`src/rtl/result_sram_writer.sv`:
```
// Streams a programmed number of packed result words into SRAM through a req/gnt
// write port. A small FIFO decouples capture from SRAM back-pressure.
module result_sram_writer #(
  parameter int unsigned ADDR_W     = 32,
  parameter int unsigned CNT_W      = 16,
  parameter int unsigned FIFO_DEPTH = 4
) (
  input  logic              CLK,
  input  logic              RESETn,
  input  logic              start,
  input  logic [ADDR_W-1:0] base_addr,
  input  logic [CNT_W-1:0]  num_words,
  input  logic              shift_out,
  input  logic [31:0]       to_sram,
  output logic              sram_req,
  output logic              sram_we,
  output logic [3:0]        sram_be,
  output logic [ADDR_W-1:0] sram_addr,
  output logic [31:0]       sram_wdata,
  input  logic              sram_gnt,
  output logic              busy,
  output logic              done,
  output logic              overflow
);

  localparam int unsigned      PTR_W    = $clog2(FIFO_DEPTH);
  localparam logic [PTR_W:0]   FULL_CNT = (PTR_W+1)'(FIFO_DEPTH);

  typedef enum logic [1:0] {S_IDLE, S_RUN, S_DRAIN, S_DONE} state_t;

  state_t            r_state;
  state_t            w_state_nxt;
  logic              r_cap_pend;
  logic [CNT_W-1:0]  r_num;
  logic [CNT_W-1:0]  r_cap_cnt;
  logic [ADDR_W-1:0] r_wptr;
  logic [31:0]       r_mem [FIFO_DEPTH];
  logic [PTR_W-1:0]  r_rd_idx;
  logic [PTR_W-1:0]  r_wr_idx;
  logic [PTR_W:0]    r_count;
  logic              r_overflow;

  logic w_start_acc;
  logic w_push_ev;
  logic w_push;
  logic w_pop;
  logic w_full;
  logic w_empty;
  logic w_last_cap;

  assign w_empty    = (r_count == '0);
  assign w_full     = (r_count == FULL_CNT);
  assign w_pop      = !w_empty && sram_gnt;
  // The result register holds the new word one cycle after shift_out.
  assign w_push_ev  = (r_state == S_RUN) && r_cap_pend;
  assign w_push     = w_push_ev && (!w_full || w_pop);
  assign w_last_cap = w_push_ev && ((r_cap_cnt + CNT_W'(1)) == r_num);

  always_comb begin
    w_state_nxt = r_state;
    w_start_acc = 1'b0;
    case (r_state)
      S_IDLE, S_DONE: begin
        if (start) begin
          w_start_acc = 1'b1;
          w_state_nxt = (num_words == '0) ? S_DONE : S_RUN;
        end
      end
      S_RUN:   if (w_last_cap) w_state_nxt = S_DRAIN;
      S_DRAIN: if (w_empty)    w_state_nxt = S_DONE;
      default: w_state_nxt = S_IDLE;
    endcase
  end

  always_ff @(posedge CLK or negedge RESETn) begin
    if (!RESETn) begin
      r_state    <= S_IDLE;
      r_cap_pend <= 1'b0;
      r_num      <= '0;
      r_cap_cnt  <= '0;
      r_wptr     <= '0;
      r_rd_idx   <= '0;
      r_wr_idx   <= '0;
      r_count    <= '0;
      r_overflow <= 1'b0;
    end else begin
      r_state    <= w_state_nxt;
      r_cap_pend <= shift_out;
      if (w_start_acc) begin
        r_num      <= num_words;
        r_cap_cnt  <= '0;
        r_wptr     <= base_addr;
        r_overflow <= 1'b0;
      end else begin
        if (w_push_ev)           r_cap_cnt  <= r_cap_cnt + CNT_W'(1);
        if (w_push_ev && !w_push) r_overflow <= 1'b1;
        if (w_pop)               r_wptr     <= r_wptr + ADDR_W'(4);
      end
      if (w_push) r_wr_idx <= r_wr_idx + PTR_W'(1);
      if (w_pop)  r_rd_idx <= r_rd_idx + PTR_W'(1);
      case ({w_push, w_pop})
        2'b10:   r_count <= r_count + (PTR_W+1)'(1);
        2'b01:   r_count <= r_count - (PTR_W+1)'(1);
        default: r_count <= r_count;
      endcase
    end
  end

  always_ff @(posedge CLK) begin
    if (w_push) r_mem[r_wr_idx] <= to_sram;
  end

  // Request and data depend only on registered FIFO state, never on sram_gnt.
  assign sram_req   = !w_empty;
  assign sram_we    = sram_req;
  assign sram_be    = sram_req ? 4'hF : 4'h0;
  assign sram_addr  = r_wptr;
  assign sram_wdata = sram_req ? r_mem[r_rd_idx] : 32'h0;
  assign busy       = (r_state == S_RUN) || (r_state == S_DRAIN);
  assign done       = (r_state == S_DONE);
  assign overflow   = r_overflow;

endmodule

```
`config.mk`:
```
export PLATFORM = ihp-sg13g2
export DESIGN_NAME = result_sram_writer
export DESIGN_NICKNAME = d
export VERILOG_FILES = /design/src/rtl/result_sram_writer.sv
export SDC_FILE = /design/constraint.sdc
export NUM_CORES = 1
export LEC_CHECK = 0
export ABC_AREA = 1
export BUFFER_PORTS_ARGS = -buffer_cell sg13g2_buf_2
export CORE_MARGIN = 18
export CORE_UTILIZATION = 62
export DETAILED_ROUTE_END_ITERATION = 16
export PLACE_DENSITY = 0.95
export SLEW_MARGIN = 20
export SYNTH_ARGS = -nofsm -noshare
export SYNTH_HDL_FRONTEND = slang
export SYNTH_SLANG_ARGS = --single-unit
```
`constraint.sdc`:
```
create_clock -name CLK -period 5.1 [get_ports CLK]
set_clock_uncertainty 0.05 [all_clocks]
set_input_delay 0.765 -clock CLK [delete_from_list [all_inputs] [get_ports CLK]]
set_output_delay 0.765 -clock CLK [all_outputs]
set_load 0.02 [all_outputs]
```
* Word level (Yosys, flattened, before mapping) *
Memory sizes are Yosys's and may differ from the RTL's.
Index checks and enable logic that the tools add are counted.

cells by class
  add/subtract/negate cells = 6
  equal/unequal tests = 10
  mux-type cells = 18
  reductions and logical operators = 19

operators with widths
  operator                 number
  $mux W32                 3
  $add A32 B3 Y32 const B  1
  $mux W16                 2
  $add A16 B1 Y16 const B  1
  $eq A16 B16 Y1           1
  $logic_not A16 Y1        1
  $mux W2                  4
  $reduce_bool A2 Y1       4
  $eq A2 B2 Y1 const B     3
  $mux W1                  6
  $ne A2 B2 Y1 const B     3
  $pmux W2 S3              1
  $pmux W3 S2              1
  $logic_and A1 B1 Y1      5
  $add A2 B1 Y2 const B    2
  $eq A2 B1 Y1 const B     2
  $mux W4                  1
  $add A3 B1 Y3 const B    1
  $eq A3 B3 Y1 const B     1
  $logic_not A1 Y1         3
  $logic_not A3 Y1         1
  $reduce_and A3 Y1        1
  $sub A3 B1 Y3 const B    1
  $logic_not A2 Y1         1
  2 further kinds          3

storage, ports and cells
  register bits after elaboration = 75
  bits in writable memories = 128
  memories = 1

memory list
  name   words  bits a word  read ports  clocked after memory_dff  write ports  RTL line  RTL
  r_mem  4      32           1           0                         1            37        logic [31:0] r_mem [FIFO_DEPTH];

* Logic depth before layout (Yosys ltp) *
Gate-level depths: netlist of run 1.

  word-level depth = 9
  mapped depth = 17
  mapped depth without buffers = 16

* Worst setup path before layout of run 1 *
Ideal clock, no wire load.

  path kind = register -> register
  from = register r_cap_cnt[0]
  to = register r_state[0]
  setup time = 0.120 ns
  arrival time = 1.844 ns
  data required time = 4.930 ns
  path slack = 3.086 ns
  cell stages (with the launch flop) = 17
  buffers on the path = 1
  path through = dfrbpq_1 buf_16 nand3_1 nor2_2 nand3_1 nand3b_1 inv_2 nand4_1 nand3b_1 xnor2_1 xnor2_1 nor3_1 nand3_1 nand2_2 nand2_2 nand2_1 nand2_1

on the way
  longest elaborated chain between the ends = 5

RTL lines
  what                         RTL line  RTL
  start, declared              35        logic [CNT_W-1:0] r_cap_cnt;
  start signal, assigned       95        if (w_push_ev) r_cap_cnt <= r_cap_cnt + CNT_W'(1);
  $add A16 B1 Y16              57        assign w_last_cap = w_push_ev && ((r_cap_cnt + CNT_W'(1)) == r_num);
  $eq A16 B16 Y1               57
  $logic_and A1 B1 Y1          57
  $ne A2 B2 Y1 (no line)       -
  $reduce_and A3 Y1 (no line)  -
  end signal, assigned         87        r_state <= w_state_nxt;
  end, declared                31        state_t r_state;

No other way between the ends.
A chain may end at the register's enable or synchronous reset.

* Final worst setup path of run 1 *
  from = register r_rd_idx[0]
  to = output port sram_wdata[9]

on the way
  longest elaborated chain between the ends = 2

RTL lines
  what                    RTL line  RTL
  start, declared         38        logic [PTR_W-1:0] r_rd_idx;
  start signal, assigned  100       if (w_pop) r_rd_idx <= r_rd_idx + PTR_W'(1);
  $mem_v2 Z4 W32          -
  $mux W32                118       assign sram_wdata = sram_req ? r_mem[r_rd_idx] : 32'h0;
  end, declared           19        output logic [31:0] sram_wdata,

No other way between the ends.

==> flow_summary.yaml, run 1 <==
worst_setup_path:
  worstRegToRegCells: 15
  cp-end-kind: "primary output"
  crit_type: "reg -> out"
  critPathMaxStageDelay_ns: 0.21
  cpMostUsedCell: "buf_1"
  path_cells: "inv_1 > buf_1 > buf_1 > buf_1 > buf_1 > buf_1 > a21oi_1 > o21ai_1 > a21oi_1 > buf_2"
  crit_family: "buffers and inverters"
  rr_endpoint: "r_state[0]$_DFFE_PN0P_"
  r2r-start: "r_cap_cnt[0]$_DFFE_PN0P_"
  timing.critical_path.slowest_stage_cell: "dfrbpq_1"
  critPathLaunch: "r_rd_idx[0]$_DFFE_PN0P_"
  rrSetupSlack_ns: 2.67
  required_ns: 4.28
  crit_fanout: 8
  cp.arrival_ns: 1.92
  crit_buf_inv: 7
  critPathLaunchType: "flip-flop"
clock_tree:
  clk_path_buf_depth: 3
  tritoncts.num_buffers: 31
  clock_latency_ns: 0.29
  postCtsHoldBufs: 0
  cts_max_level: 2
  ctsResizeCount: 0
  clk_pin_slew_ns: 0.03
  clock-sinks: 203
  cts_tree: "done"
  cts_post_setup_buffers_inserted: 0
  cts_root_buf: "buf_8"
routing:
  drt-initial-drc-count: 579
  num_vias: 8865
  route.detailed.drc: 0
  drt-pass1-iter-count: 5
  wire_per_inst_um: 24.6
  drt-total-wl_um: 37400
  routed_via_density: 5.84
  ant_nets: 0
worst_hold_path:
  holdPathStages: 2
  hold_class: "reg -> reg"
  hold_end: "r_mem[1][7]$_DFFE_PP_"
  min_from: "r_mem[1][7]$_DFFE_PP_"
place:
  dp_cells: 1484
  port_buffers: 157
  gp_congestion: 0.504
  postPlaceCellArea_um2: 20800
  dp_hpwl_um: 28700
sta:
  final_max_slew_viol_count: 0
  drv_fanout: 0
  slew_headroom_pct: 84.2
  fin_hold_ws_ns: 0.235
  setup_tns_ns: 0
  fin_crit_sh_pct: 53.7
  fin_crit_ns: 2.74
  worstMarginPinSlew_ns: 0.396
  rsz0062_at_grt: "false"
  fmax_mhz: 365
  final_hold_viol_count: 0
  setup_viol: 0
pwr:
  irDropWorstVdd_uv: 8640
  power_frac_seq_pct: 49.7
  power_frac_comb_pct: 30.5
  power_mw: 6.81
  p_sw_share_pct: 29.6
  power_switching_mw: 2.01
  p_per_area_nw_per_um2: 306
  power.clock.fraction_pct: 19.9
  p_int_mw: 4.79
  p_leak_nw: 591
finish:
  final_cell_mix: "nand2_1 (214), dfrbpq_1 (203), o21ai_1 (201)"
  final_nets: 1602
  areaGrowthSynthToFinish_pct: 21.4
  final_common_cell: "nand2_1"
  layout-drive-gt1-share_pct: 13.4
  num_antenna_cells: 0
  design_area_um2: 22200
  fill_cells: 1215
  stdcell_count: 1518
logic_synthesis:
  ys_seq_area_share_pct: 54.3
  syn_area_per_cell_um2: 15.6
  synth_cell_types: 30
  yosys_warnings: 1
  syn_inst: 1174
  ys_seq_elements: 203
  synth_area_um2: 18300
die:
  fp.dieW_um: 208
  fp.dieArea_um2: 43200
  row_count: 45
  nWellTaps: 0
  die_h_um: 208
  core_um2: 29100
  pin_count: 158
  start_util_pct: 62.8
grt:
  gr-total-overflow: 0
  grt_pass1_wl_um: 58100
  grt_max_degree: 9
  grt_pass1_vias: 8871
  antenna_found_initial: 0
  grt_util_all_layers_pct: 11.2
outcome:
  status: "finished clean"
job:
  maxCapViolCount: 0
-- through the flow --
stage / util (%) / setup slack [ns]
2_1_floorplan: - / 3.09
3_3_place_gp: 71.4 / 2.71
3_5_place_dp: 71.4 / 2.59
4_1_cts: 76.3 / 2.35
5_1_grt: 76.3 / 2.15
6_report: 76.3 / 2.36
-- worst register-to-register path: stages (launching register included) --
cell	delay (ns)
dfrbpq_1	0.25
nand3_1	0.19
nor2_2	0.13
nand3_1	0.19
nand3b_1	0.24
inv_2	0.07
nand4_1	0.21
nand3b_1	0.24
xnor2_1	0.18
xnor2_1	0.13
nor3_1	0.10
nand3_1	0.13
nand2_2	0.07
nand2_2	0.05
nand2_1	0.04
nand2_1	0.05
-- final cells by class --
class / count / area, um^2 / share of cell area (%)
sequential: 203 / 9940 / 44.7
multi-input combinational: 780 / 7140 / 32.1
timing repair buffer: 258 / 2160 / 9.70
clock buffer: 34 / 1430 / 6.45
tie: 128 / 929 / 4.18
inverter: 115 / 628 / 2.82
-- registers in the layout, summed over array words and instances, names as in the netlist, 2 cells and up --
register and cells:
sram_addr 32, r_mem 128, r_rd_idx 2, r_count 3, r_wr_idx 2, r_state 2, r_num 16, r_cap_cnt 16
-- logic make-up after synthesis --
family                    after synthesis  share of synthesized area, %
other                                   1                        0.0396
buffers and inverters                 190                          6.66
muxes                                  18                          1.78
xor gates and xnor gates               35                          2.77
AOI/OAI and AO/OA                     298                          15.0
and+or+nand+nor                       429                          19.5
DFF                                   203                          54.3
-- cell usage after synthesis, drive strengths merged --
library cell	number	area share (%)
nor2b	5	0.27
inv	115	3.4
nand4	10	0.59
nor2	28	1.1
xor2	14	1.1
and3	1	0.069
nand3b	3	0.21
mux2	18	1.8
nand3	67	3.3
nand2	216	8.6
nand2b	78	3.9
a22oi	7	0.41
a21oi	84	4.2
xnor2	21	1.7
a221oi	3	0.24
nor3	17	1.2
nor4	4	0.24
a21o	3	0.21
buf	75	3.2
o21ai	201	10
tiehi	1	0.040
dfrbpq	203	54
-- how the worst max path moves through the flow --
stage / depth (start not counted) / slack [ns] / endpoint
5_1_grt: 10 / 2.15 / sram_wdata[9]
3_5_place_dp: 13 / 2.59 / r_mem[3][15]$_DFFE_PP_
3_3_place_gp: 13 / 2.71 / r_mem[3][13]$_DFFE_PP_
4_1_cts: 10 / 2.35 / sram_wdata[10]
6_report: 10 / 2.36 / sram_wdata[9]
2_1_floorplan: 16 / 3.09 / r_state[0]$_DFFE_PN0P_
-- power groups by stage --
stage / combinational (mW) / sequential [mW] / clock (mW)
after global placement: 1.95 / 3.36 / 0
after floorplan: 1.33 / 3.36 / 0
after CTS: 2.07 / 3.38 / 1.36
final: 2.07 / 3.38 / 1.35
after global routing: 2.28 / 3.43 / 1.41
after detailed placement: 2.04 / 3.39 / 0
-- layer usage --
metal,share of wire (%),routed length [um],track usage (%)
Metal5,0.0053,2,0
Metal2,55,20700,29.8
Metal4,5.4,2030,0.785
Metal3,39,14600,15.9
(Power assumes the default switching activity.)
==> run 2: changes to the inputs <==
--- a/config.mk
+++ b/config.mk
@@ -5,12 +5,12 @@
 export SDC_FILE = /design/constraint.sdc
 export NUM_CORES = 1
 export LEC_CHECK = 0
-export ABC_AREA = 1
+export ABC_AREA = 0
 export BUFFER_PORTS_ARGS = -buffer_cell sg13g2_buf_2
 export CORE_MARGIN = 18
-export CORE_UTILIZATION = 62
+export CORE_UTILIZATION = 52
 export DETAILED_ROUTE_END_ITERATION = 16
-export PLACE_DENSITY = 0.95
+export PLACE_DENSITY = 0.9
 export SLEW_MARGIN = 20
 export SYNTH_ARGS = -nofsm -noshare
 export SYNTH_HDL_FRONTEND = slang
==> constraint.sdc (replaced) <==
create_clock -name CLK -period 2.5 [get_ports CLK]
set_clock_uncertainty 0.05 [all_clocks]
set_input_delay 0.375 -clock CLK [delete_from_list [all_inputs] [get_ports CLK]]
set_output_delay 0.375 -clock CLK [all_outputs]
set_load 0.02 [all_outputs]
==> run 2 against run 1 <==
Effect of this change: global-route usage shrank 2.6 points; clock power is 100% higher; total power up 110%; area after synthesis is 1.1% higher; flip-flop and latch count is the same; utilization down 13 points.
==> flow_summary.yaml, run 2 <==
outcome:
  status: "finished clean"
sta:
  fmax_mhz: 488
  drv_fanout: 0
  final_hold_viol_count: 0
  final_max_slew_viol_count: 0
  slew_headroom_pct: 80.7
  setup_tns_ns: 0
  setup_viol: 0
  fin_crit_ns: 2.05
  fin_crit_sh_pct: 82.0
  worstMarginPinSlew_ns: 0.483
  rsz0062_at_grt: "false"
die:
  die_h_um: 225
  pin_count: 158
  fp.dieArea_um2: 50500
  row_count: 49
  nWellTaps: 0
  fp.dieW_um: 225
  start_util_pct: 53.1
  core_um2: 34900
worst_setup_path:
  timing.critical_path.slowest_stage_cell: "inv_1"
  crit_type: "reg -> out"
  required_ns: 2.08
  path_cells: "buf_1 > nor3_2 > inv_1 > buf_1 > buf_1 > and2_1 > buf_2"
  r2r-start: "r_count[2]$_DFFE_PN0P_"
  crit_fanout: 8
  critPathMaxStageDelay_ns: 0.24
  cpMostUsedCell: "buf_1"
  critPathLaunch: "r_count[1]$_DFFE_PN0P_"
  cp-end-kind: "primary output"
  critPathLaunchType: "flip-flop"
  cp.arrival_ns: 1.62
clock_tree:
  cts_max_level: 2
  cts_root_buf: "buf_8"
  cts_tree: "done"
  ctsResizeCount: 0
  tritoncts.num_buffers: 31
  postCtsHoldBufs: 0
  clock_latency_ns: 0.30
  clk_pin_slew_ns: 0.03
  cts_post_setup_buffers_inserted: 0
  clock-sinks: 203
  clk_path_buf_depth: 3
logic_synthesis:
  synthTopCellsByCount: "dfrbpq_1 (203), mux2_1 (148), and2_1 (46)"
  synth_cell_types: 37
  syn_area_per_cell_um2: 22.4
  synth_area_um2: 18500
  synth-main-ff-cell: "dfrbpq_1"
  ys_seq_elements: 203
  synth_top_area_share_pct: 53.7
  yosys_warnings: 1
  synthTopCellsByArea: "dfrbpq_1 (54%), mux2_1 (14%), mux4_1 (6.8%), and2_1 (2.3%), xor2_1 (2.2%)"
  yosys.area.top_type: "dfrbpq_1"
  syn_inst: 826
  ys_seq_area_share_pct: 53.7
  yosysMostFrequentCell: "dfrbpq_1"
finish:
  fill_cells: 1610
  areaGrowthSynthToFinish_pct: 18.3
  final_common_cell: "dfrbpq_1"
  stdcell_count: 1140
  largest_reg_flops: 128
  final_cell_mix: "dfrbpq_1 (203), buf_2 (165), mux2_1 (148)"
  num_antenna_cells: 0
  layout-drive-gt1-share_pct: 18.6
  largest-register: "r_mem"
  final_nets: 1224
grt:
  grt_util_all_layers_pct: 8.66
  grt_pass1_wl_um: 52000
  grt_max_degree: 9
  gr-total-overflow: 0
  grt_pass1_vias: 7352
  antenna_found_initial: 0
pwr:
  irDropWorstVdd_uv: 6720
  p_per_area_nw_per_um2: 654
  p_leak_nw: 972
worst_hold_path:
  hold_class: "in -> reg"
  min_from: "shift_out"
routing:
  drt-initial-drc-count: 348
  route.detailed.drc: 0
  wire_per_inst_um: 29.4
  drt-pass1-iter-count: 4
  routed_via_density: 6.06
  drt-total-wl_um: 33500
  ant_nets: 0
  num_vias: 6911
job:
  maxCapViolCount: 0
place:
  gp_congestion: 0.533
  dp_hpwl_um: 26100
  port_buffers: 157
  dp_cells: 1106
run 2: cell types whose count changed in the layout (fill, tap and decap cells not counted), sizes merged, moves of 14 or more:
cell / change
nand2: -192
mux2: +130
xor2: +14
and2: +46
nand3: -49
nand2b: -72
inv: -102
nor2: +17
mux4: +33
buf: -31
o21ai: -173
a21oi: -40
run 2: metrics by stage:
step	util [%]	hold WS [ns]	area, um^2	setup WS [ns]	total power [mW]
after global placement	58.7	0.258	20500	0.551	11.4
after detailed placement	58.7	0.259	20500	0.449	11.6
after global routing	62.9	0.0800	21900	0.273	14.9
after floorplan	-	0.249	19400	1.02	10.4
after CTS	62.9	0.0974	21900	0.412	14.4
final	62.9	0.120	21900	0.450	14.3
run 2: cells by family after synthesis:
kind of cell	count (synthesis)	share of synthesized area, %
compound gates	81	4.19
xor+xnor	55	4.31
buf+inv	87	5.35
flops	203	53.7
mux	181	21.3
other cells	1	0.0392
simple gates	218	11.1
run 2: metal layers:
| metal | up-vias | global-route usage [%] | wire length (um) |
|---|---|---|---|
| Metal1 | 3611 | - | - |
| Metal2 | 3144 | 23.3 | 19200 |
| Metal3 | 156 | 12.3 | 13100 |
| Metal4 | 0 | 0.381 | 1150 |
| Metal5 | - | 0 | 0 |
run 2: critical path: cells and delay by family (launching register included):
kind / cells / cell delay [ns]
buffers and inverters: 5 / 0.82
flip-flops: 1 / 0.17
AND/OR/NAND/NOR: 2 / 0.33
run 2: final timing paths:
| check | endpoint | depth (start not counted) | slack, ns |
|---|---|---|---|
| setup / recovery | sram_wdata[17] | 7 | 0.45 |
| hold reg to reg | r_mem[0][20]$_DFFE_PP_ | 1 | 0.26 |
| max in group asynchronous | overflow$_DFFE_PN0P_ | 4 | 1.41 |
| hold / removal | r_cap_pend$_DFF_PN0_ | 1 | 0.12 |
| setup reg to reg | r_mem[2][3]$_DFFE_PP_ | 7 | 0.60 |
| min in group asynchronous | sram_addr[4]$_DFFE_PN0P_ | 1 | 0.28 |
run 2: where the power goes:
group	internal, mW	total [mW]	switching [mW]
logic	2.45	4.41	1.96
clock network	1.82	2.75	0.932
registers	6.47	7.17	0.698
total	10.7	14.3	3.59
run 2: layout make-up:
| cell class | count | area (um^2) | area share, % |
|---|---|---|---|
| clock buffer | 34 | 1430 | 6.54 |
| inverter | 13 | 72.6 | 0.331 |
| timing repair buffer | 227 | 1950 | 8.89 |
| sequential | 203 | 9940 | 45.4 |
| multi-input combinational | 535 | 7580 | 34.6 |
| tie | 128 | 929 | 4.24 |
==> run 3: changes to the inputs <==
--- a/config.mk
+++ b/config.mk
@@ -8,9 +8,9 @@
 export ABC_AREA = 0
 export BUFFER_PORTS_ARGS = -buffer_cell sg13g2_buf_2
 export CORE_MARGIN = 18
-export CORE_UTILIZATION = 52
+export CORE_UTILIZATION = 57
 export DETAILED_ROUTE_END_ITERATION = 16
-export PLACE_DENSITY = 0.9
+export PLACE_DENSITY = 0.94
 export SLEW_MARGIN = 20
 export SYNTH_ARGS = -nofsm -noshare
 export SYNTH_HDL_FRONTEND = slang
==> constraint.sdc (replaced) <==
create_clock -name CLK -period 2.04 [get_ports CLK]
set_clock_uncertainty 0.05 [all_clocks]
set_input_delay 0.306 -clock CLK [delete_from_list [all_inputs] [get_ports CLK]]
set_output_delay 0.306 -clock CLK [all_outputs]
set_load 0.02 [all_outputs]
==> run 3 against run 2 <==
Effect of this change: register-to-register slack got worse by 0.34 ns; hold slack got worse by 0.069 ns; final cell count up 0.61%; sequential share of layout area is 0.19 points lower; utilization rose by 5.9 points; clock power grew 23%; critical path depth is 2 lower; routed wire length is 5.0% higher; combinational power rose by 24%; critical endpoint is now sram_wdata[11]; largest power group unchanged; highest routed layer unchanged.
==> flow_summary.yaml, run 3 (synthesized netlist as in run 2, its figures left out) <==
die:
  row_count: 47
  fp.dieArea_um2: 46800
  pin_count: 158
  core_um2: 32000
  fp.dieW_um: 216
  start_util_pct: 57.9
  die_h_um: 216
  nWellTaps: 0
routing:
  num_vias: 6987
  drt-pass1-iter-count: 5
  routed_via_density: 6.09
  route.detailed.drc: 0
  ant_nets: 0
  drt-initial-drc-count: 419
  wire_per_inst_um: 30.6
  drt-total-wl_um: 35100
finish:
  final_common_cell: "dfrbpq_1"
  final_util_pct: 68.8
  largest-register: "r_mem"
  final_cell_mix: "dfrbpq_1 (203), buf_2 (167), mux2_1 (148)"
  layout-drive-gt1-share_pct: 19.2
  fill_cells: 1334
  largest_reg_flops: 128
  design_area_um2: 22000
  stdcell_count: 1147
  areaGrowthSynthToFinish_pct: 18.8
  num_antenna_cells: 0
  final_nets: 1231
worst_hold_path:
  hold_class: "in -> reg"
  min_from: "shift_out"
  holdPathStages: 1
  hold_end: "r_cap_pend$_DFF_PN0_"
pwr:
  p_sw_share_pct: 25.5
  power_switching_mw: 4.51
  p_int_mw: 13.2
  power_frac_seq_pct: 49.9
  p_leak_nw: 803
  power.clock.fraction_pct: 19.1
  power_frac_comb_pct: 30.9
  irDropWorstVdd_uv: 6440
  p_per_area_nw_per_um2: 805
clock_tree:
  tritoncts.num_buffers: 31
  clock-sinks: 203
  cts_tree: "done"
  clk_path_buf_depth: 3
  cts_root_buf: "buf_8"
  postCtsHoldBufs: 0
  clk_pin_slew_ns: 0.03
  clock_latency_ns: 0.30
  cts_max_level: 2
place:
  dp_hpwl_um: 26800
  port_buffers: 157
  gp_congestion: 0.523
  dp_cells: 1113
  postPlaceCellArea_um2: 20600
  pre_cts_slack_ns: 0.169
sta:
  slew_headroom_pct: 78.6
  final_max_slew_viol_count: 0
  setup_tns_ns: 0
  rsz0062_at_grt: "false"
  final_hold_viol_count: 0
  worstMarginPinSlew_ns: 0.536
  fin_crit_ns: 1.89
  fin_crit_sh_pct: 92.7
  fmax_mhz: 529
  drv_fanout: 0
  setup_ws_ns: 0.148
  setup_viol: 0
worst_setup_path:
  worstRegToRegCells: 7
  r2r-start: "r_count[2]$_DFFE_PN0P_"
  cp-end-kind: "primary output"
  required_ns: 1.68
  rrSetupSlack_ns: 0.26
  crit_fanout: 8
  cp.arrival_ns: 1.54
  rr_endpoint: "r_mem[1][22]$_DFFE_PP_"
  crit_type: "reg -> out"
  critPathLaunchType: "flip-flop"
grt:
  gr-total-overflow: 0
  grt_util_all_layers_pct: 9.82
  grt_pass1_wl_um: 54300
  antenna_found_initial: 0
  grt_pass1_vias: 7456
  grt_max_degree: 9
outcome:
  status: "finished clean"
job:
  maxCapViolCount: 0
run 3: how the worst max path moves through the flow:
| stage | from | end | slack (ns) | cells past startpoint |
|---|---|---|---|---|
| 4_1_cts | r_count[1]$_DFFE_PN0P_ | sram_wdata[20] | 0.06 | 7 |
| 3_5_place_dp | sram_gnt | r_mem[1][22]$_DFFE_PP_ | 0.17 | 7 |
| 2_1_floorplan | sram_gnt | sram_addr[29]$_DFFE_PN0P_ | 0.63 | 8 |
| 5_1_grt | r_count[1]$_DFFE_PN0P_ | sram_wdata[20] | 0.02 | 7 |
| 3_3_place_gp | sram_gnt | r_mem[1][21]$_DFFE_PP_ | 0.28 | 7 |
| 6_report | r_rd_idx[0]$_DFFE_PN0P_ | sram_wdata[11] | 0.15 | 5 |
run 3: worst max-delay path, stage by stage (launching register included):
cell and delay, ns:
dfrbpq_1 0.33, buf_4 0.24, buf_4 0.20, mux4_1 0.28, and2_1 0.09, buf_2 0.09
run 3: layout make-up:
| class | count | area, um^2 | area share [%] |
|---|---|---|---|
| clock buffer | 34 | 1430 | 6.52 |
| inverter | 13 | 74.4 | 0.338 |
| multi-input combinational | 535 | 7580 | 34.5 |
| sequential | 203 | 9940 | 45.2 |
| tie | 128 | 929 | 4.22 |
| timing repair buffer | 234 | 2040 | 9.26 |
run 3: metal layers:
metal	part of all wire [%]	wire length, um	track usage [%]
Metal2	58	20500	27.1
Metal3	39	13600	13.5
Metal4	3.0	1050	0.327
Metal5	0	0	0
run 3: power by group through the flow:
stage               logic [mW]  clock network [mW]  registers [mW]
finish                    5.48                3.39            8.84
global route              5.87                3.54            8.99
CTS                       5.53                3.41            8.84
detailed placement        5.45                   0            8.87
global placement          5.29                   0            8.77
floorplan                 4.09                   0            8.62
run 3: stage by stage:
stage | hold slack (ns) | power [mW]
4_1_cts | 0.0295 | 17.8
2_1_floorplan | 0.249 | 12.7
6_report | 0.0506 | 17.7
5_1_grt | 0.0172 | 18.4
3_5_place_dp | 0.259 | 14.3
3_3_place_gp | 0.258 | 14.1
run 3: timing repair:
item                                    4_1_cts  5_1_grt
resized for setup                             0        1
setup buffers                                 0        0
endpoints found under the setup margin        0        8
